===== src/rtl/parity_monitor_if.sv =====
// Parity monitor bus: per-RAM flags, mask and FIFO write enable in;
// armed flag, summaries, error map, counter and first-error capture out.
interface parity_monitor_if #(
  parameter int NRAM = 37,
  parameter int CNTB = 16,
  parameter int IDXB = 6
);
  logic [NRAM-1:0] parity_err;
  logic [NRAM-1:0] perr_mask;
  logic            fifo_wen;
  logic            perr_en;
  logic            perr;
  logic            perr_pulse;
  logic            perr_ff;
  logic [NRAM-1:0] perr_ram_ff;
  logic [CNTB-1:0] perr_cnt;
  logic            perr_first_vld;
  logic [IDXB-1:0] perr_first_idx;
  logic [CNTB-1:0] perr_first_time;

  // RAM-bank / sequencer side: drives flags and sees status.
  modport master (
    output parity_err, perr_mask, fifo_wen,
    input  perr_en, perr, perr_pulse, perr_ff, perr_ram_ff, perr_cnt,
           perr_first_vld, perr_first_idx, perr_first_time
  );

  // Monitor side.
  modport slave (
    input  parity_err, perr_mask, fifo_wen,
    output perr_en, perr, perr_pulse, perr_ff, perr_ram_ff, perr_cnt,
           perr_first_vld, perr_first_idx, perr_first_time
  );
endinterface


===== src/rtl/parity_monitor.sv =====
// Parity-error monitor for raw-hits and miniscope RAMs. Arms after the
// raw-hits FIFO has been written ARM_CNT+1 consecutive cycles, then
// latches a per-RAM error map, a saturating error-cycle count and a
// one-shot capture of the first error (lowest RAM index, armed-cycle time).
// IDXB must satisfy 2**IDXB >= NRAM; ARMB must satisfy 2**ARMB > ARM_CNT.
module parity_monitor #(
  parameter int NRAM    = 37,
  parameter int ARM_CNT = 4096,
  parameter int CNTB    = 16,
  parameter int IDXB    = 6,
  parameter int ARMB    = 13
) (
  input  logic             clock,
  input  logic             global_reset,
  input  logic             perr_reset,
  parity_monitor_if.slave  bus
);

  typedef enum logic [1:0] {
    WAIT     = 2'd0,
    ARMED    = 2'd1,
    CAPTURED = 2'd2
  } state_t;

  state_t          state;
  state_t          state_nxt;
  logic            rst;
  logic [NRAM-1:0] err_vec;
  logic            perr;
  logic [IDXB-1:0] low_idx;
  logic [ARMB-1:0] arm_cnt;
  logic [CNTB-1:0] tstamp;
  logic            arm_done;
  logic            capture;
  logic            en_nxt;

  logic            perr_en;
  logic            perr_pulse;
  logic            perr_ff;
  logic [NRAM-1:0] perr_ram_ff;
  logic [CNTB-1:0] perr_cnt;
  logic            first_vld;
  logic [IDXB-1:0] first_idx;
  logic [CNTB-1:0] first_time;

  assign rst = global_reset | perr_reset;

  // Masked error vector and live summary; no register, so zero latency.
  assign err_vec = bus.parity_err & ~bus.perr_mask;
  assign perr    = |err_vec;

  // Lowest set index of the masked error vector (priority to bit 0).
  always_comb begin
    low_idx = '0;
    for (int i = NRAM - 1; i >= 0; i--) begin
      if (err_vec[i]) low_idx = IDXB'(i);
    end
  end

  // State register.
  always_ff @(posedge clock) begin
    if (rst) state <= WAIT;
    else     state <= state_nxt;
  end

  // Next-state: arm after a full unbroken FIFO fill, capture on first error.
  always_comb begin
    state_nxt = state;
    case (state)
      WAIT:     if (arm_done) state_nxt = ARMED;
      ARMED:    if (perr)     state_nxt = CAPTURED;
      CAPTURED: state_nxt = CAPTURED;
      default:  state_nxt = WAIT;
    endcase
  end

  // Decoded controls. perr_en is registered from the next state so it
  // tracks state exactly; an error in the rising cycle sees perr_en=0.
  always_comb begin
    arm_done = 1'b0;
    capture  = 1'b0;
    en_nxt   = (state_nxt != WAIT);
    case (state)
      WAIT:    arm_done = bus.fifo_wen && (arm_cnt == ARMB'(ARM_CNT));
      ARMED:   capture  = perr;
      default: ;
    endcase
  end

  // Arming counter: counts consecutive write cycles, any gap restarts it.
  // It cannot pass ARM_CNT because reaching it with fifo_wen=1 leaves WAIT.
  always_ff @(posedge clock) begin
    if (rst || state != WAIT || !bus.fifo_wen) arm_cnt <= '0;
    else                                      arm_cnt <= arm_cnt + ARMB'(1);
  end

  // Armed-cycle timestamp: 0 on the first armed cycle, saturating.
  always_ff @(posedge clock) begin
    if (rst || state == WAIT)  tstamp <= '0;
    else if (tstamp != '1)     tstamp <= tstamp + CNTB'(1);
  end

  // Armed flag and registered error pulse.
  always_ff @(posedge clock) begin
    if (rst) begin
      perr_en    <= 1'b0;
      perr_pulse <= 1'b0;
    end else begin
      perr_en    <= en_nxt;
      perr_pulse <= perr & perr_en;
    end
  end

  // Error latches, only while armed. The map is held clear while disarmed;
  // a masked error is never recorded, so unmasking cannot resurrect it.
  always_ff @(posedge clock) begin
    if (rst) begin
      perr_ff     <= 1'b0;
      perr_ram_ff <= '0;
      perr_cnt    <= '0;
    end else if (!perr_en) begin
      perr_ram_ff <= '0;
    end else begin
      perr_ff     <= perr_ff | perr;
      perr_ram_ff <= perr_ram_ff | err_vec;
      if (perr && perr_cnt != '1) perr_cnt <= perr_cnt + CNTB'(1);
    end
  end

  // First-error capture, loaded once on the ARMED->CAPTURED transition.
  always_ff @(posedge clock) begin
    if (rst) begin
      first_vld  <= 1'b0;
      first_idx  <= '0;
      first_time <= '0;
    end else if (capture) begin
      first_vld  <= 1'b1;
      first_idx  <= low_idx;
      first_time <= tstamp;
    end
  end

  assign bus.perr_en         = perr_en;
  assign bus.perr            = perr;
  assign bus.perr_pulse      = perr_pulse;
  assign bus.perr_ff         = perr_ff;
  assign bus.perr_ram_ff     = perr_ram_ff;
  assign bus.perr_cnt        = perr_cnt;
  assign bus.perr_first_vld  = first_vld;
  assign bus.perr_first_idx  = first_idx;
  assign bus.perr_first_time = first_time;

endmodule


===== src/flat_wrapper.sv =====
// flat-port wrapper written by rule: the top's interface ports become plain ports
module parity_monitor_flat 
#(
  parameter int NRAM    = 37,
  parameter int ARM_CNT = 4096,
  parameter int CNTB    = 16,
  parameter int IDXB    = 6,
  parameter int ARMB    = 13
)
  (clock, global_reset, perr_reset, bus_parity_err, bus_perr_mask, bus_fifo_wen, bus_perr_en, bus_perr, bus_perr_pulse, bus_perr_ff, bus_perr_ram_ff, bus_perr_cnt, bus_perr_first_vld, bus_perr_first_idx, bus_perr_first_time);
  parity_monitor_if #(.NRAM(NRAM), .CNTB(CNTB), .IDXB(IDXB)) bus_i ();
  input  logic clock;
  input  logic global_reset;
  input  logic perr_reset;
  input wire logic [$bits(bus_i.parity_err)-1:0] bus_parity_err;
  input wire logic [$bits(bus_i.perr_mask)-1:0] bus_perr_mask;
  input wire logic [$bits(bus_i.fifo_wen)-1:0] bus_fifo_wen;
  output wire logic [$bits(bus_i.perr_en)-1:0] bus_perr_en;
  output wire logic [$bits(bus_i.perr)-1:0] bus_perr;
  output wire logic [$bits(bus_i.perr_pulse)-1:0] bus_perr_pulse;
  output wire logic [$bits(bus_i.perr_ff)-1:0] bus_perr_ff;
  output wire logic [$bits(bus_i.perr_ram_ff)-1:0] bus_perr_ram_ff;
  output wire logic [$bits(bus_i.perr_cnt)-1:0] bus_perr_cnt;
  output wire logic [$bits(bus_i.perr_first_vld)-1:0] bus_perr_first_vld;
  output wire logic [$bits(bus_i.perr_first_idx)-1:0] bus_perr_first_idx;
  output wire logic [$bits(bus_i.perr_first_time)-1:0] bus_perr_first_time;
  assign bus_i.parity_err = bus_parity_err;
  assign bus_i.perr_mask = bus_perr_mask;
  assign bus_i.fifo_wen = bus_fifo_wen;
  assign bus_perr_en = bus_i.perr_en;
  assign bus_perr = bus_i.perr;
  assign bus_perr_pulse = bus_i.perr_pulse;
  assign bus_perr_ff = bus_i.perr_ff;
  assign bus_perr_ram_ff = bus_i.perr_ram_ff;
  assign bus_perr_cnt = bus_i.perr_cnt;
  assign bus_perr_first_vld = bus_i.perr_first_vld;
  assign bus_perr_first_idx = bus_i.perr_first_idx;
  assign bus_perr_first_time = bus_i.perr_first_time;
  parity_monitor #(.NRAM(NRAM), .ARM_CNT(ARM_CNT), .CNTB(CNTB), .IDXB(IDXB), .ARMB(ARMB)) u_core (.clock(clock), .global_reset(global_reset), .perr_reset(perr_reset), .bus(bus_i));
endmodule

===== config.mk =====
export PLATFORM = ihp-sg13g2
export DESIGN_NAME = parity_monitor_flat
export DESIGN_NICKNAME = d
export VERILOG_FILES = /design/src/rtl/parity_monitor_if.sv /design/src/rtl/parity_monitor.sv /design/src/flat_wrapper.sv
export SDC_FILE = /design/constraint.sdc
export NUM_CORES = 1
export LEC_CHECK = 0
export ABC_AREA = 1
export BUFFER_PORTS_ARGS = -buffer_cell sg13g2_buf_2
export CORE_MARGIN = 17
export CORE_UTILIZATION = 57
export CTS_CLUSTER_DIAMETER = 60
export DETAILED_ROUTE_END_ITERATION = 8
export GPL_TIMING_DRIVEN = 0
export PLACE_DENSITY = 0.91
export SETUP_SLACK_MARGIN = 0.1
export SYNTH_ARGS = -nofsm -noshare
export SYNTH_HDL_FRONTEND = slang
export SYNTH_SLANG_ARGS = --single-unit

===== constraint.sdc =====
create_clock -name clock -period 2.9 [get_ports clock]
set_input_delay 0.29 -clock clock [delete_from_list [all_inputs] [get_ports clock]]
set_output_delay 0.29 -clock clock [all_outputs]
set_load 0.05 [all_outputs]

# After elaboration in Yosys (flattened, before gate mapping)
# Index checks and enable logic that the tools add are counted.
# op_classes
bitwise_logic,7
muxes,42
add_sub_neg,3
n_reduce_logical,12
n_eq_ne,5
# ops
cell,count
2-to-1 mux 6 bit,37
AND 37 bit,1
NOT 37 bit,1
bitwise OR 37 bit,1
OR reduction 37 bit,1
"adder 16 x 1 -> 16 bit, second input constant",2
"inequality test 16 bit, second input constant",2
"adder 13 x 1 -> 13 bit, second input constant",1
"== test 13 bit, second input constant",1
one-hot mux 2 bit (3 select lines),1
2-to-1 mux 2 bit,2
nonzero test 2 bit,2
logical OR 1 bit,3
"== test 2 x 1 -> 1 bit, second input constant",1
"== test 2 bit, second input constant",1
logical AND 1 bit,2
zero test 2 bit,1
2-to-1 mux 1 bit,2
bitwise OR 1 bit,2
AND reduction 2 bit,1
OR reduction 2 bit,1
AND 1 bit,1
zero test 1 bit,1
NOT 1 bit,1
# word_totals
output_inout_bits,80
register_bits,110
input_bits,78
word_cells,80

# Logic depth before layout (Yosys ltp)
# Gate-level depths: netlist of the first run.
# logic_depth
ltp_word,39
depth_mapped,38

# Worst setup path before layout of the first run
# No wires, ideal clock.
# synth_path
path_kind,in2reg
startpoint,input bus_perr_mask[34]
endpoint,"register u_core.first_idx[0], in the netlist u_core.bus.perr_first_idx[0]"
required_time_ps,2774
arrival_ps,1761
slack_ps,1012
setup_ps,126
path_stages,38
path_cell_list,inv_4 -> nand2_2 -> nand2_2 -> nand2_1 -> nand2_2 -> nand2_2 -> nand2_2 -> nand2_1 -> nand2_2 -> nand2_2 -> nand2_2 -> nand2_1 -> nand2_2 -> nand2_2 -> nand2_2 -> nand2_1 -> nand2_2 -> nand2_2 -> [... 2 more ...] -> nand2_2 -> nand2_2 -> nand2_2 -> nand2_1 -> nand2_2 -> nand2_2 -> nand2_2 -> nand2_1 -> nand2_2 -> nand2_2 -> nand2_2 -> nand2_1 -> nand2_2 -> nand2_2 -> nand2_2 -> nand2_2 -> nand2_2 -> a21oi_2
# synth_between
elab_chain_cells,37
word_cells_on_any_way,39
classes_between,mux (36); bitwise (2); reduce/logical (1)
# synth_lines
element,line,rtl
"start, declared",flat_wrapper.sv:16,input wire logic [$bits(bus_i.perr_mask)-1:0] bus_perr_mask;
NOT 37 bit (*),parity_monitor.sv:49,assign err_vec = bus.parity_err & ~bus.perr_mask;
AND 37 bit (*),parity_monitor.sv:49,
2-to-1 mux 6 bit (35 in a row),parity_monitor.sv:56,if (err_vec[i]) low_idx = IDXB'(i);
"end signal, assigned",parity_monitor.sv:138,first_idx <= low_idx;
"end, declared",parity_monitor.sv:43,logic [IDXB-1:0] first_idx;
# Mark *: on every way between the ends. The rest lies on a longest branch, timed or not.
# A chain may end at the register's enable or synchronous reset.

# Final worst setup path of the first run
# layout_path
startpoint,register u_core.tstamp[2]
endpoint,register u_core.tstamp[12]
# layout_between
elab_chain_cells,1
word_cells_on_any_way,2
classes_between,add/sub (1); eq/ne (1)
# layout_lines
element,line,rtl
"start, declared",parity_monitor.sv:32,logic [CNTB-1:0] tstamp;
"start signal, assigned",parity_monitor.sv:100,else if (tstamp != '1) tstamp <= tstamp + CNTB'(1);
adder 16 x 1 -> 16 bit / inequality test 16 bit (equally long branches),parity_monitor.sv:100,
# Parallel ways exist; a longest one is shown, timed or not.

==> run_summary.xml, run 1 <==
<?xml version="1.0" encoding="UTF-8"?>
<metrics>
  <group name="flow_run">
    <metric name="cap_violations" unit="">0</metric>
  </group>
  <group name="setup_path">
    <metric name="crit_path_max_fanout" unit="">4</metric>
    <metric name="critPathSlowestCell" unit="">sg13g2_dfrbpq_1</metric>
    <metric name="critPathArrivalTime" unit="ns">2.25</metric>
    <metric name="critPathKind" unit="">register to register</metric>
    <metric name="worst_path_most_repeated_cell" unit="">sg13g2_nor2_2</metric>
    <metric name="critPathRequiredTime" unit="ns">3.12</metric>
    <metric name="cp-end-kind" unit="">register</metric>
    <metric name="critPathMaxStageDelay" unit="ns">0.23</metric>
    <metric name="type_of_element_launching_the_critical_path" unit="">register</metric>
  </group>
  <group name="detailed_routing">
    <metric name="routed_wire_length_per_instance" unit="um">21.69</metric>
    <metric name="first_pass_iteration_count_of_the_detailed_router" unit="">4</metric>
    <metric name="drc" unit="">0</metric>
    <metric name="num_vias" unit="">4725</metric>
    <metric name="post_drt_via_cell_ratio" unit="">5.204</metric>
    <metric name="route.final.wire_length" unit="um">19700</metric>
    <metric name="final_ant_viol_nets" unit="">0</metric>
    <metric name="detailedRoute.firstIterationViolations" unit="">282</metric>
  </group>
  <group name="power_and_ir_drop">
    <metric name="power_density" unit="nW/um^2">241.6</metric>
    <metric name="vdd_ir_drop_max" unit="mV">5.193</metric>
    <metric name="p_leak" unit="nW">313.0</metric>
  </group>
  <group name="clock_network">
    <metric name="clk_latency" unit="ns">0.34</metric>
    <metric name="clk_root_buffer_cell" unit="">sg13g2_buf_4</metric>
    <metric name="tritoncts" unit="">built</metric>
    <metric name="numClockSinks" unit="">110</metric>
    <metric name="clock_path_buffers" unit="">2</metric>
    <metric name="number_of_buffers_added_for_setup_after_cts" unit="">0</metric>
    <metric name="cts_resized" unit="">0</metric>
    <metric name="hold_buffers" unit="">0</metric>
    <metric name="cts_made_buffers" unit="">17</metric>
    <metric name="cts.reportedPaths.clkPinSlew" unit="ns">0.04</metric>
    <metric name="cts_max_level" unit="">4</metric>
  </group>
  <group name="synth">
    <metric name="ys_seq_area_share" unit="%">56.60</metric>
    <metric name="synthDominantCellAreaShare" unit="%">56.60</metric>
    <metric name="synth_largest_area_cell" unit="">sg13g2_dfrbpq_1</metric>
    <metric name="postSynthAreaPerCell" unit="um^2">15.63</metric>
    <metric name="syn_inst_count" unit="">609</metric>
    <metric name="ys_top_cells_by_area" unit="">sg13g2_dfrbpq_1 (57%), sg13g2_a21oi_1 (7.0%), sg13g2_nor2_1 (5.6%)</metric>
    <metric name="ys_seq_elements" unit="">110</metric>
    <metric name="yosysWarnings" unit="">1</metric>
    <metric name="synthDistinctLibCells" unit="">28</metric>
    <metric name="syn-cell-area" unit="um^2">9520</metric>
  </group>
  <group name="placement">
    <metric name="gpl.final_weighted_congestion" unit="">0.4967</metric>
    <metric name="detailedPlacementHpwl" unit="um">16350</metric>
    <metric name="io_buffer_count" unit="">157</metric>
  </group>
  <group name="timing">
    <metric name="fanout_violations" unit="">1</metric>
    <metric name="timing_worst_slew_pin_value" unit="ns">0.2414</metric>
    <metric name="setup_viol_count_final" unit="">0</metric>
    <metric name="report.final.hold_viol_count" unit="">0</metric>
    <metric name="maxSlewHeadroom" unit="%">90.37</metric>
    <metric name="whs" unit="ns">0.1476</metric>
    <metric name="max_freq" unit="MHz">490.9</metric>
    <metric name="clock_skew" unit="ns">0.003564</metric>
    <metric name="slew_viol_final" unit="">0</metric>
    <metric name="finalCritPeriodShare" unit="%">70.24</metric>
    <metric name="fin_crit" unit="ns">2.037</metric>
    <metric name="accumulated_negative_setup_slack" unit="ns">0</metric>
    <metric name="grt_setup_unrepaired" unit="">no</metric>
  </group>
  <group name="die">
    <metric name="floorplan.initialDensity" unit="%">59.33</metric>
    <metric name="placement_rows" unit="">33</metric>
    <metric name="die_h" unit="um">163.2</metric>
    <metric name="ioPinCount" unit="">158</metric>
    <metric name="die_w" unit="um">163.2</metric>
    <metric name="tapcell_count" unit="">0</metric>
    <metric name="placeable_core_region" unit="um^2">16050</metric>
    <metric name="floorplan.die_area" unit="um^2">26650</metric>
  </group>
  <group name="grt">
    <metric name="grt_antenna_before_repair" unit="">0</metric>
    <metric name="grt_use_total" unit="%">10.18</metric>
    <metric name="first_global_vias" unit="">4589</metric>
    <metric name="global_route_wire_length_before_repair" unit="um">30700</metric>
    <metric name="grt_start_max_net_pins" unit="">17</metric>
    <metric name="globalRouteOverflowTotal" unit="">0</metric>
  </group>
  <group name="min_path">
    <metric name="hp-class" unit="">primary input to register</metric>
  </group>
  <group name="finish">
    <metric name="finish.net_count" unit="">986</metric>
    <metric name="drive_above_1_share" unit="%">26.65</metric>
    <metric name="antenna_cells" unit="">0</metric>
    <metric name="area_growth" unit="%">28.57</metric>
    <metric name="fillers" unit="">686</metric>
  </group>
  <group name="outcome">
    <metric name="violations" unit="">fanout limit</metric>
    <metric name="run_status" unit="">complete, but fails checks</metric>
  </group>
</metrics>
[per-layer routing]
metal	vias up	track usage [%]	wire length, um
Metal5	-	0	0
Metal1	2489	-	-
Metal2	2085	28.66	11320
Metal3	151	13.50	7537
Metal4	0	0.3609	841
[registers in the layout, summed over array words and instances (netlist names)]
signal,flops
u_core.arm_cnt,13
u_core.bus.perr_cnt,16
u_core.bus.perr_en,1
u_core.bus.perr_ff,1
u_core.bus.perr_first_idx,6
u_core.bus.perr_first_time,16
u_core.bus.perr_first_vld,1
u_core.bus.perr_pulse,1
u_core.bus.perr_ram_ff,37
u_core.state,2
u_core.tstamp,16
[cell usage in the layout (no fill, tap or decap), drive strengths merged]
master	instances
nand3	11
inv	101
dlygate4sd2	1
a21oi	75
o21ai	24
nand3b	1
nand2	89
nor3	43
nand2b	38
and3	1
nand4	1
a21o	1
dfrbpq	110
buf	203
xnor2	1
nor2b	12
nor2	83
tiehi	110
nor4	3
[cells by family (layout without fill, tap and decap cells)]
group                  count (synthesis)  after routing  synth area share (%)
AO/OA/AOI/OAI                        100            100                 9.682
XOR/XNOR                               1              1                0.1525
buffers and inverters                115            305                 7.471
flip-flops                           110            110                 56.60
other                                  1            110               0.07623
AND/OR/NAND/NOR                      282            282                 26.01
[cell usage after synthesis, drive strengths merged]
library cell	number
buf	15
dlygate4sd2	1
dfrbpq	110
inv	99
nor3	43
nand4	1
nor4	3
nor2b	12
o21ai	24
and3	1
nand3b	1
nand2	89
tiehi	1
xnor2	1
nor2	83
nand3	11
a21oi	75
nand2b	38
a21o	1
[stage by stage]
step / instances / setup slack (ns) / util (%) / instance area [um^2] / power [W]
3_3_place_gp: 875 / 0.8082 / 73.13 / 11740 / 0.002201
2_1_floorplan: 718 / 1.012 / - / 10310 / 0.002155
5_1_grt: 908 / 0.6426 / 76.28 / 12240 / 0.003039
6_report: 908 / 0.8630 / 76.28 / 12240 / 0.002957
4_1_cts: 908 / 0.8946 / 76.28 / 12240 / 0.002967
3_5_place_dp: 889 / 0.7239 / 73.77 / 11840 / 0.002207
[layout make-up]
| class | instances | area, um^2 | area share (%) |
|---|---|---|---|
| Buffer | 16 | 139.7 | 1.141 |
| Clock buffer | 17 | 391.9 | 3.202 |
| Clock inverter | 2 | 10.89 | 0.08894 |
| Inverter | 99 | 571.5 | 4.669 |
| Multi-Input combinational cell | 383 | 3413 | 27.88 |
| Sequential cell | 110 | 5389 | 44.03 |
| Tie cell | 110 | 798.3 | 6.522 |
| Timing Repair Buffer | 171 | 1526 | 12.47 |
[worst max-delay path: cells and delay by family, from the launching register on]
family        cells  cell delay [ns]
simple gates     23             1.59
flops             1             0.23
buf+inv           2             0.08
[path summary, 6_finish.rpt]
path / start / end / slack, ns / depth (start not counted)
max: u_core.tstamp[2]$_SDFFE_PP0P_ / u_core.tstamp[12]$_SDFFE_PP0P_ / 0.86 / 25
min: bus_parity_err[33] / u_core.bus.perr_ram_ff[33]$_SDFF_PP0_ / 0.15 / 3
max reg2reg: u_core.tstamp[2]$_SDFFE_PP0P_ / u_core.tstamp[12]$_SDFFE_PP0P_ / 0.86 / 25
min reg2reg: u_core.arm_cnt[0]$_SDFF_PP0_ / u_core.arm_cnt[0]$_SDFF_PP0_ / 0.28 / 1
[power breakdown]
group | switching [W] | internal [W]
Combinational | 0.0000810 | 0.0000582
Sequential | 0.000000301 | 0.00205
Clock | 0.000349 | 0.000419
Total | 0.000430 | 0.00253
Power figures use the tool's default switching activity.
==> run 2, diff against run 1 <==
--- a/config.mk
+++ b/config.mk
@@ -8,11 +8,11 @@
 export ABC_AREA = 1
 export BUFFER_PORTS_ARGS = -buffer_cell sg13g2_buf_2
 export CORE_MARGIN = 17
-export CORE_UTILIZATION = 57
+export CORE_UTILIZATION = 53
 export CTS_CLUSTER_DIAMETER = 60
 export DETAILED_ROUTE_END_ITERATION = 8
 export GPL_TIMING_DRIVEN = 0
-export PLACE_DENSITY = 0.91
+export PLACE_DENSITY = 0.86
 export SETUP_SLACK_MARGIN = 0.1
 export SYNTH_ARGS = -nofsm -noshare
 export SYNTH_HDL_FRONTEND = slang
==> constraint.sdc (replaced) <==
create_clock -name clock -period 2.1 [get_ports clock]
set_input_delay 0.21 -clock clock [delete_from_list [all_inputs] [get_ports clock]]
set_output_delay 0.21 -clock clock [all_outputs]
set_load 0.05 [all_outputs]
==> run 2 against run 1 <==
  * The run still ends with fanout limit unresolved
  * Via count increased by 3.1%
  * Clock skew hardly changed
  * Worst hold slack worse by 0.076 ns
  * Final cell count up 6.3%
  * Combinational power grew 37%
  * Maximum frequency is 1.9% higher
  * Register-to-register slack got worse by 0.76 ns
  * Power increased by 38%
  * Critical path type unchanged
  * Largest cell class unchanged
  * Highest routed layer is now Metal5
==> run_summary.xml, run 2 (synthesis results as in run 1) <==
<?xml version="1.0" encoding="UTF-8"?>
<metrics>
  <group name="setup_path">
    <metric name="critPathRequiredTime" unit="ns">2.29</metric>
    <metric name="critPathKind" unit="">register to register</metric>
    <metric name="path_delay_family" unit="">buffers and inverters</metric>
    <metric name="critPathMaxStageDelay" unit="ns">0.19</metric>
    <metric name="worst_path_most_repeated_cell" unit="">sg13g2_buf_1</metric>
    <metric name="worstPathCellList" unit="">buf_1 &gt; buf_1 &gt; buf_1 &gt; buf_1 &gt; buf_1 &gt; buf_1 &gt; buf_1 &gt; buf_1 &gt; buf_1 &gt; buf_1 &gt; buf_1 &gt; buf_1 &gt; buf_1 &gt; buf_1 &gt; buf_1 &gt; buf_1 &gt; buf_1 &gt; buf_1 &gt; buf_1 &gt; buf_1 &gt; buf_1 &gt; a21oi_1 &gt; nor3_1</metric>
    <metric name="critPathArrivalTime" unit="ns">2.19</metric>
    <metric name="total_buffers_and_inverters_traversed_by_the_critical_path" unit="">21</metric>
    <metric name="type_of_element_launching_the_critical_path" unit="">register</metric>
    <metric name="cp-end-kind" unit="">register</metric>
    <metric name="crit_path_max_fanout" unit="">3</metric>
    <metric name="critPathSlowestCell" unit="">sg13g2_dfrbpq_2</metric>
  </group>
  <group name="detailed_routing">
    <metric name="drc" unit="">0</metric>
    <metric name="first_pass_iteration_count_of_the_detailed_router" unit="">4</metric>
    <metric name="post_drt_via_cell_ratio" unit="">5.050</metric>
    <metric name="routed_wire_length_per_instance" unit="um">21.52</metric>
    <metric name="route.final.wire_length" unit="um">20770</metric>
    <metric name="final_ant_viol_nets" unit="">0</metric>
    <metric name="detailedRoute.firstIterationViolations" unit="">249</metric>
    <metric name="num_vias" unit="">4873</metric>
  </group>
  <group name="timing">
    <metric name="final_critical_path_setup_slack" unit="ns">0.1017</metric>
    <metric name="slew_viol_final" unit="">0</metric>
    <metric name="clock_skew" unit="ns">0.003991</metric>
    <metric name="accumulated_negative_setup_slack" unit="ns">0</metric>
    <metric name="max_freq" unit="MHz">500.4</metric>
    <metric name="timing_worst_slew_pin_value" unit="ns">0.2795</metric>
    <metric name="setup_viol_count_final" unit="">0</metric>
    <metric name="finalCritPeriodShare" unit="%">95.16</metric>
    <metric name="grt_setup_unrepaired" unit="">yes</metric>
    <metric name="fin_crit" unit="ns">1.998</metric>
    <metric name="report.final.hold_viol_count" unit="">0</metric>
    <metric name="fanout_violations" unit="">1</metric>
    <metric name="maxSlewHeadroom" unit="%">88.85</metric>
    <metric name="whs" unit="ns">0.07126</metric>
  </group>
  <group name="die">
    <metric name="placement_rows" unit="">34</metric>
    <metric name="floorplan.die_area" unit="um^2">28230</metric>
    <metric name="floorplan.initialDensity" unit="%">55.51</metric>
    <metric name="die_h" unit="um">168.0</metric>
    <metric name="placeable_core_region" unit="um^2">17150</metric>
    <metric name="die_w" unit="um">168.0</metric>
    <metric name="tapcell_count" unit="">0</metric>
    <metric name="ioPinCount" unit="">158</metric>
  </group>
  <group name="finish">
    <metric name="largest_reg_flops" unit="">37</metric>
    <metric name="largest_register" unit="">u_core.bus.perr_ram_ff</metric>
    <metric name="fin_cells" unit="">965</metric>
    <metric name="antenna_cells" unit="">0</metric>
    <metric name="layout.cells.most_common" unit="">sg13g2_buf_2</metric>
    <metric name="area_growth" unit="%">33.54</metric>
    <metric name="most_frequent_cells_in_the_layout" unit="">sg13g2_buf_2 (157), sg13g2_tiehi (110), sg13g2_dfrbpq_1 (105), sg13g2_inv_1 (89), sg13g2_buf_1 (85)</metric>
    <metric name="drive_above_1_share" unit="%">26.63</metric>
    <metric name="finish.net_count" unit="">1043</metric>
  </group>
  <group name="grt">
    <metric name="global_route_wire_length_before_repair" unit="um">29920</metric>
    <metric name="first_global_vias" unit="">4499</metric>
    <metric name="gr-max-usage-layer" unit="">Metal2</metric>
    <metric name="grt_use_total" unit="%">9.169</metric>
    <metric name="metal3_usage" unit="%">12.12</metric>
    <metric name="grt_antenna_before_repair" unit="">0</metric>
    <metric name="globalRouteOverflowTotal" unit="">0</metric>
    <metric name="grt_util_metal4" unit="%">0.1772</metric>
    <metric name="grt_start_max_net_pins" unit="">17</metric>
    <metric name="gr-usage-metal2" unit="%">26.11</metric>
  </group>
  <group name="outcome">
    <metric name="violations" unit="">fanout limit</metric>
    <metric name="run_status" unit="">complete, but fails checks</metric>
  </group>
  <group name="min_path">
    <metric name="hp-class" unit="">primary input to register</metric>
  </group>
  <group name="power_and_ir_drop">
    <metric name="vdd_ir_drop_max" unit="mV">10.42</metric>
    <metric name="report.power.total" unit="W">0.004088</metric>
    <metric name="p_leak" unit="nW">351.4</metric>
    <metric name="power_density" unit="nW/um^2">321.6</metric>
  </group>
  <group name="clock_network">
    <metric name="cts.reportedPaths.clkPinSlew" unit="ns">0.04</metric>
    <metric name="numClockSinks" unit="">110</metric>
    <metric name="hold_buffers" unit="">0</metric>
    <metric name="clock_path_buffers" unit="">2</metric>
    <metric name="clk_root_buffer_cell" unit="">sg13g2_buf_4</metric>
    <metric name="cts_max_level" unit="">4</metric>
    <metric name="cts_made_buffers" unit="">17</metric>
    <metric name="clk_latency" unit="ns">0.33</metric>
    <metric name="tritoncts" unit="">built</metric>
  </group>
  <group name="placement">
    <metric name="gpl.final_weighted_congestion" unit="">0.4955</metric>
    <metric name="detailedPlacementHpwl" unit="um">15920</metric>
    <metric name="io_buffer_count" unit="">157</metric>
    <metric name="cell_count_post_placement" unit="">889</metric>
    <metric name="place_ws" unit="ns">0.03410</metric>
  </group>
  <group name="flow_run">
    <metric name="cap_violations" unit="">0</metric>
  </group>
</metrics>
==> run 2: cell types whose count changed in the layout (fill, tap and decap cells not counted), moves of 4 or more <==
cell,before,now
sg13g2_buf_1,28,85
sg13g2_dfrbpq_1,110,105
sg13g2_dfrbpq_2,0,5
sg13g2_nor3_1,39,35
sg13g2_nor3_2,4,8
==> run 2: stage by stage <==
| step | area, um^2 | utilization (%) |
|---|---|---|
| after detailed placement | 11840 | 69.02 |
| final | 12710 | 74.13 |
| after global placement | 11740 | 68.43 |
| after floorplan | 10310 | - |
| after CTS | 12240 | 71.37 |
| after global routing | 12710 | 74.13 |
==> run 2: worst min-delay path: cells and delay by family <==
kind                   cells  cell delay (ns)
AND/OR/NAND/NOR            1             0.04
AO/OA/AOI/OAI              1             0.06
buffers and inverters      1             0.06
==> run 2: layout make-up <==
| cell class | instances | area, um^2 |
|---|---|---|
| flip-flops and latches | 110 | 5398 |
| fillers | 762 | 4436 |
| multi-input cells | 383 | 3456 |
| repair buffers | 228 | 1940 |
| tie cells | 110 | 798.3 |
| inverters | 99 | 578.8 |
| clock buffers | 17 | 391.9 |
| plain buffers | 16 | 139.7 |
| clock inverters | 2 | 10.89 |
==> run 2: path summary, 6_finish.rpt <==
path,startpoint,to,slack (ns),cells past startpoint
worst max-delay path,u_core.tstamp[0]$_SDFFE_PP0P_,u_core.tstamp[1]$_SDFFE_PP0P_,0.10,23
worst min-delay path,bus_parity_err[33],u_core.bus.perr_ram_ff[33]$_SDFF_PP0_,0.07,3
worst max register to register,u_core.tstamp[0]$_SDFFE_PP0P_,u_core.tstamp[1]$_SDFFE_PP0P_,0.10,23
worst min register to register,u_core.arm_cnt[0]$_SDFF_PP0_,u_core.arm_cnt[0]$_SDFF_PP0_,0.28,1
==> run 2: repair_timing <==
item,CTS,global route
endpoints found under the setup margin,0,19
gates resized for setup,0,16
setup buffers,0,57
==> run 2: power breakdown <==
part	internal [W]	switching, W
logic	0.0000803	0.000110
clock network	0.000578	0.000489
registers	0.00283	0.000000425
==> run 2: per-layer routing <==
metal | up-vias | wire [um]
Metal5 | - | 41
Metal4 | 3 | 1092
Metal3 | 161 | 7342
Metal2 | 2107 | 12290
Metal1 | 2602 | -
==> run 3, diff against run 2 <==
--- a/config.mk
+++ b/config.mk
@@ -6,7 +6,7 @@
 export NUM_CORES = 1
 export LEC_CHECK = 0
 export ABC_AREA = 1
-export BUFFER_PORTS_ARGS = -buffer_cell sg13g2_buf_2
+export BUFFER_PORTS_ARGS = -buffer_cell sg13g2_buf_4
 export CORE_MARGIN = 17
 export CORE_UTILIZATION = 53
 export CTS_CLUSTER_DIAMETER = 60
@@ -14,6 +14,7 @@
 export GPL_TIMING_DRIVEN = 0
 export PLACE_DENSITY = 0.86
 export SETUP_SLACK_MARGIN = 0.1
+export SLEW_MARGIN = 25
 export SYNTH_ARGS = -nofsm -noshare
 export SYNTH_HDL_FRONTEND = slang
 export SYNTH_SLANG_ARGS = --single-unit
==> run 3 against run 2 <==
  * The run still ends with fanout limit unresolved
  * Die area unchanged
  * Design area up 4.6%
  * Sequential power hardly changed
  * Final cell count fell by 3.6%
  * First-iteration DRC count increased by 18%
  * Power increased by 0.83%
  * Clock skew increased by 0.0021 ns
  * Worst setup slack better by 0.034 ns
  * Non-clock buffer count decreased by 35
  * Maximum frequency grew 1.8%
  * Largest power group unchanged
==> run_summary.xml, run 3 (synthesis results as in run 1) <==
<?xml version="1.0" encoding="UTF-8"?>
<metrics>
  <group name="timing">
    <metric name="max_freq" unit="MHz">509.2</metric>
    <metric name="clock_skew" unit="ns">0.006056</metric>
    <metric name="fin_crit" unit="ns">1.964</metric>
    <metric name="fanout_violations" unit="">1</metric>
    <metric name="maxSlewHeadroom" unit="%">89.29</metric>
    <metric name="timing_worst_slew_pin_value" unit="ns">0.2686</metric>
    <metric name="slew_viol_final" unit="">0</metric>
    <metric name="accumulated_negative_setup_slack" unit="ns">0</metric>
    <metric name="grt_setup_unrepaired" unit="">yes</metric>
    <metric name="finalCritPeriodShare" unit="%">93.51</metric>
    <metric name="report.final.hold_viol_count" unit="">0</metric>
    <metric name="whs" unit="ns">0.07340</metric>
    <metric name="setup_viol_count_final" unit="">0</metric>
  </group>
  <group name="clock_network">
    <metric name="clk_root_buffer_cell" unit="">sg13g2_buf_4</metric>
    <metric name="numClockSinks" unit="">110</metric>
    <metric name="hold_buffers" unit="">0</metric>
    <metric name="clk_latency" unit="ns">0.34</metric>
    <metric name="cts.reportedPaths.clkPinSlew" unit="ns">0.04</metric>
    <metric name="tritoncts" unit="">built</metric>
    <metric name="clock_path_buffers" unit="">2</metric>
    <metric name="cts_made_buffers" unit="">17</metric>
    <metric name="cts_max_level" unit="">4</metric>
  </group>
  <group name="finish">
    <metric name="area_growth" unit="%">39.70</metric>
    <metric name="fin_cells" unit="">930</metric>
    <metric name="finish.net_count" unit="">1008</metric>
    <metric name="layout.cells.most_common" unit="">sg13g2_buf_4</metric>
    <metric name="most_frequent_cells_in_the_layout" unit="">sg13g2_buf_4 (158), sg13g2_tiehi (110), sg13g2_dfrbpq_1 (105), sg13g2_inv_1 (89), sg13g2_a21oi_1 (73)</metric>
    <metric name="drive_above_1_share" unit="%">27.42</metric>
    <metric name="largest_register" unit="">u_core.bus.perr_ram_ff</metric>
    <metric name="antenna_cells" unit="">0</metric>
    <metric name="largest_reg_flops" unit="">37</metric>
    <metric name="final_area" unit="um^2">13300</metric>
  </group>
  <group name="grt">
    <metric name="grt_antenna_before_repair" unit="">0</metric>
    <metric name="first_global_vias" unit="">4577</metric>
    <metric name="globalRouteOverflowTotal" unit="">0</metric>
    <metric name="global_route_wire_length_before_repair" unit="um">30770</metric>
    <metric name="grt_use_total" unit="%">9.572</metric>
    <metric name="grt_start_max_net_pins" unit="">17</metric>
  </group>
  <group name="detailed_routing">
    <metric name="first_pass_iteration_count_of_the_detailed_router" unit="">5</metric>
    <metric name="drc" unit="">0</metric>
    <metric name="post_drt_via_cell_ratio" unit="">5.056</metric>
    <metric name="detailedRoute.firstIterationViolations" unit="">294</metric>
    <metric name="route.final.wire_length" unit="um">20240</metric>
    <metric name="routed_wire_length_per_instance" unit="um">21.77</metric>
    <metric name="final_ant_viol_nets" unit="">0</metric>
    <metric name="num_vias" unit="">4702</metric>
  </group>
  <group name="placement">
    <metric name="detailedPlacementHpwl" unit="um">16570</metric>
    <metric name="post_dp_cell_area" unit="um^2">12690</metric>
    <metric name="io_buffer_count" unit="">157</metric>
    <metric name="gpl.final_weighted_congestion" unit="">0.4894</metric>
    <metric name="cell_count_post_placement" unit="">889</metric>
  </group>
  <group name="power_and_ir_drop">
    <metric name="power_frac_clock" unit="%">26.0</metric>
    <metric name="vdd_ir_drop_max" unit="mV">6.994</metric>
    <metric name="p_int" unit="W">0.003519</metric>
    <metric name="sequentialPowerShare" unit="%">68.7</metric>
    <metric name="netSwitchingPower" unit="W">0.0006028</metric>
    <metric name="report.power.total" unit="W">0.004122</metric>
    <metric name="power_switching_share" unit="%">14.62</metric>
    <metric name="p_leak" unit="nW">338.5</metric>
    <metric name="part_of_the_total_power_dissipated_in_combinational_logic" unit="%">5.4</metric>
    <metric name="power_density" unit="nW/um^2">309.9</metric>
  </group>
  <group name="die">
    <metric name="floorplan.initialDensity" unit="%">55.51</metric>
    <metric name="die_h" unit="um">168.0</metric>
    <metric name="die_w" unit="um">168.0</metric>
    <metric name="ioPinCount" unit="">158</metric>
    <metric name="placement_rows" unit="">34</metric>
    <metric name="placeable_core_region" unit="um^2">17150</metric>
    <metric name="tapcell_count" unit="">0</metric>
    <metric name="floorplan.die_area" unit="um^2">28230</metric>
  </group>
  <group name="setup_path">
    <metric name="critPathKind" unit="">register to register</metric>
    <metric name="cp-end-kind" unit="">register</metric>
    <metric name="type_of_element_launching_the_critical_path" unit="">register</metric>
    <metric name="crit_path_max_fanout" unit="">3</metric>
    <metric name="critPathArrivalTime" unit="ns">2.17</metric>
    <metric name="critPathRequiredTime" unit="ns">2.31</metric>
  </group>
  <group name="outcome">
    <metric name="violations" unit="">fanout limit</metric>
    <metric name="run_status" unit="">complete, but fails checks</metric>
  </group>
  <group name="min_path">
    <metric name="hp-class" unit="">primary input to register</metric>
  </group>
  <group name="flow_run">
    <metric name="cap_violations" unit="">0</metric>
  </group>
</metrics>
## run 3: cell types whose count changed in the layout (fill, tap and decap cells not counted), sizes merged
cell  previous run  this run
buf            260       225
## run 3: path summary, 6_finish.rpt
kind / cells after the start / slack [ns] / start / endpoint
worst min register to register: 1 / 0.28 / u_core.arm_cnt[0]$_SDFF_PP0_ / u_core.arm_cnt[0]$_SDFF_PP0_
worst min-delay path: 3 / 0.07 / bus_parity_err[34] / u_core.bus.perr_ram_ff[34]$_SDFF_PP0_
worst max register to register: 22 / 0.14 / u_core.tstamp[0]$_SDFFE_PP0P_ / u_core.tstamp[12]$_SDFFE_PP0P_
worst max-delay path: 22 / 0.14 / u_core.tstamp[0]$_SDFFE_PP0P_ / u_core.tstamp[12]$_SDFFE_PP0P_
## run 3: final cells by class
class,count,area (um^2)
multi-input combinational,383,3446
buffer,16,139.7
clock inverter,2,10.89
clock buffer,17,391.9
fill,726,3850
sequential,110,5398
tie,110,798.3
timing repair buffer,193,2540
inverter,99,575.2
## run 3: repair_timing
action / 4_1_cts / 5_1_grt
setup endpoints to repair: 0 / 20
resized for setup: 0 / 13
setup buffers: 0 / 22
## run 3: power groups by stage
stage          Sequential (W)  Combinational, W  Clock [W]
3_3_place_gp          0.00286          0.000209          0
2_1_floorplan         0.00286          0.000113          0
4_1_cts               0.00283          0.000216    0.00110
6_report              0.00283          0.000221    0.00107
3_5_place_dp          0.00286          0.000215          0
5_1_grt               0.00283          0.000246    0.00117
## run 3: stage by stage
| stage | utilization, % | setup slack, ns |
|---|---|---|
| after floorplan | - | 0.2762 |
| after global placement | 73.41 | 0.06689 |
| after detailed placement | 74.01 | 0.006165 |
| after CTS | 76.35 | 0.1495 |
| after global routing | 77.55 | -0.05674 |
| final | 77.55 | 0.1362 |
## run 3: metal layers
layer	global-route usage (%)	wire (um)	vias up
Metal5	0	26	-
Metal2	27.29	12270	2077
Metal4	0	556	2
Metal3	12.77	7388	90
Metal1	-	-	2533
## run 3: worst max-delay path, stage by stage, from the launching register on
cell,delay (ns)
sg13g2_dfrbpq_2,0.19
sg13g2_buf_1,0.06
sg13g2_buf_1,0.06
sg13g2_buf_1,0.06
sg13g2_buf_1,0.06
sg13g2_buf_1,0.06
sg13g2_buf_1,0.06
sg13g2_buf_1,0.07
sg13g2_buf_1,0.08
sg13g2_inv_1,0.06
sg13g2_nor3_2,0.14
sg13g2_nand2_2,0.08
sg13g2_nor2_2,0.09
sg13g2_nand2_2,0.07
sg13g2_nor2_2,0.08
sg13g2_nand2_2,0.07
sg13g2_nor2_2,0.08
sg13g2_nand2_2,0.07
sg13g2_nor2_2,0.08
sg13g2_nand2_2,0.10
sg13g2_nor2_2,0.10
sg13g2_nor2_2,0.05
sg13g2_nor3_2,0.06
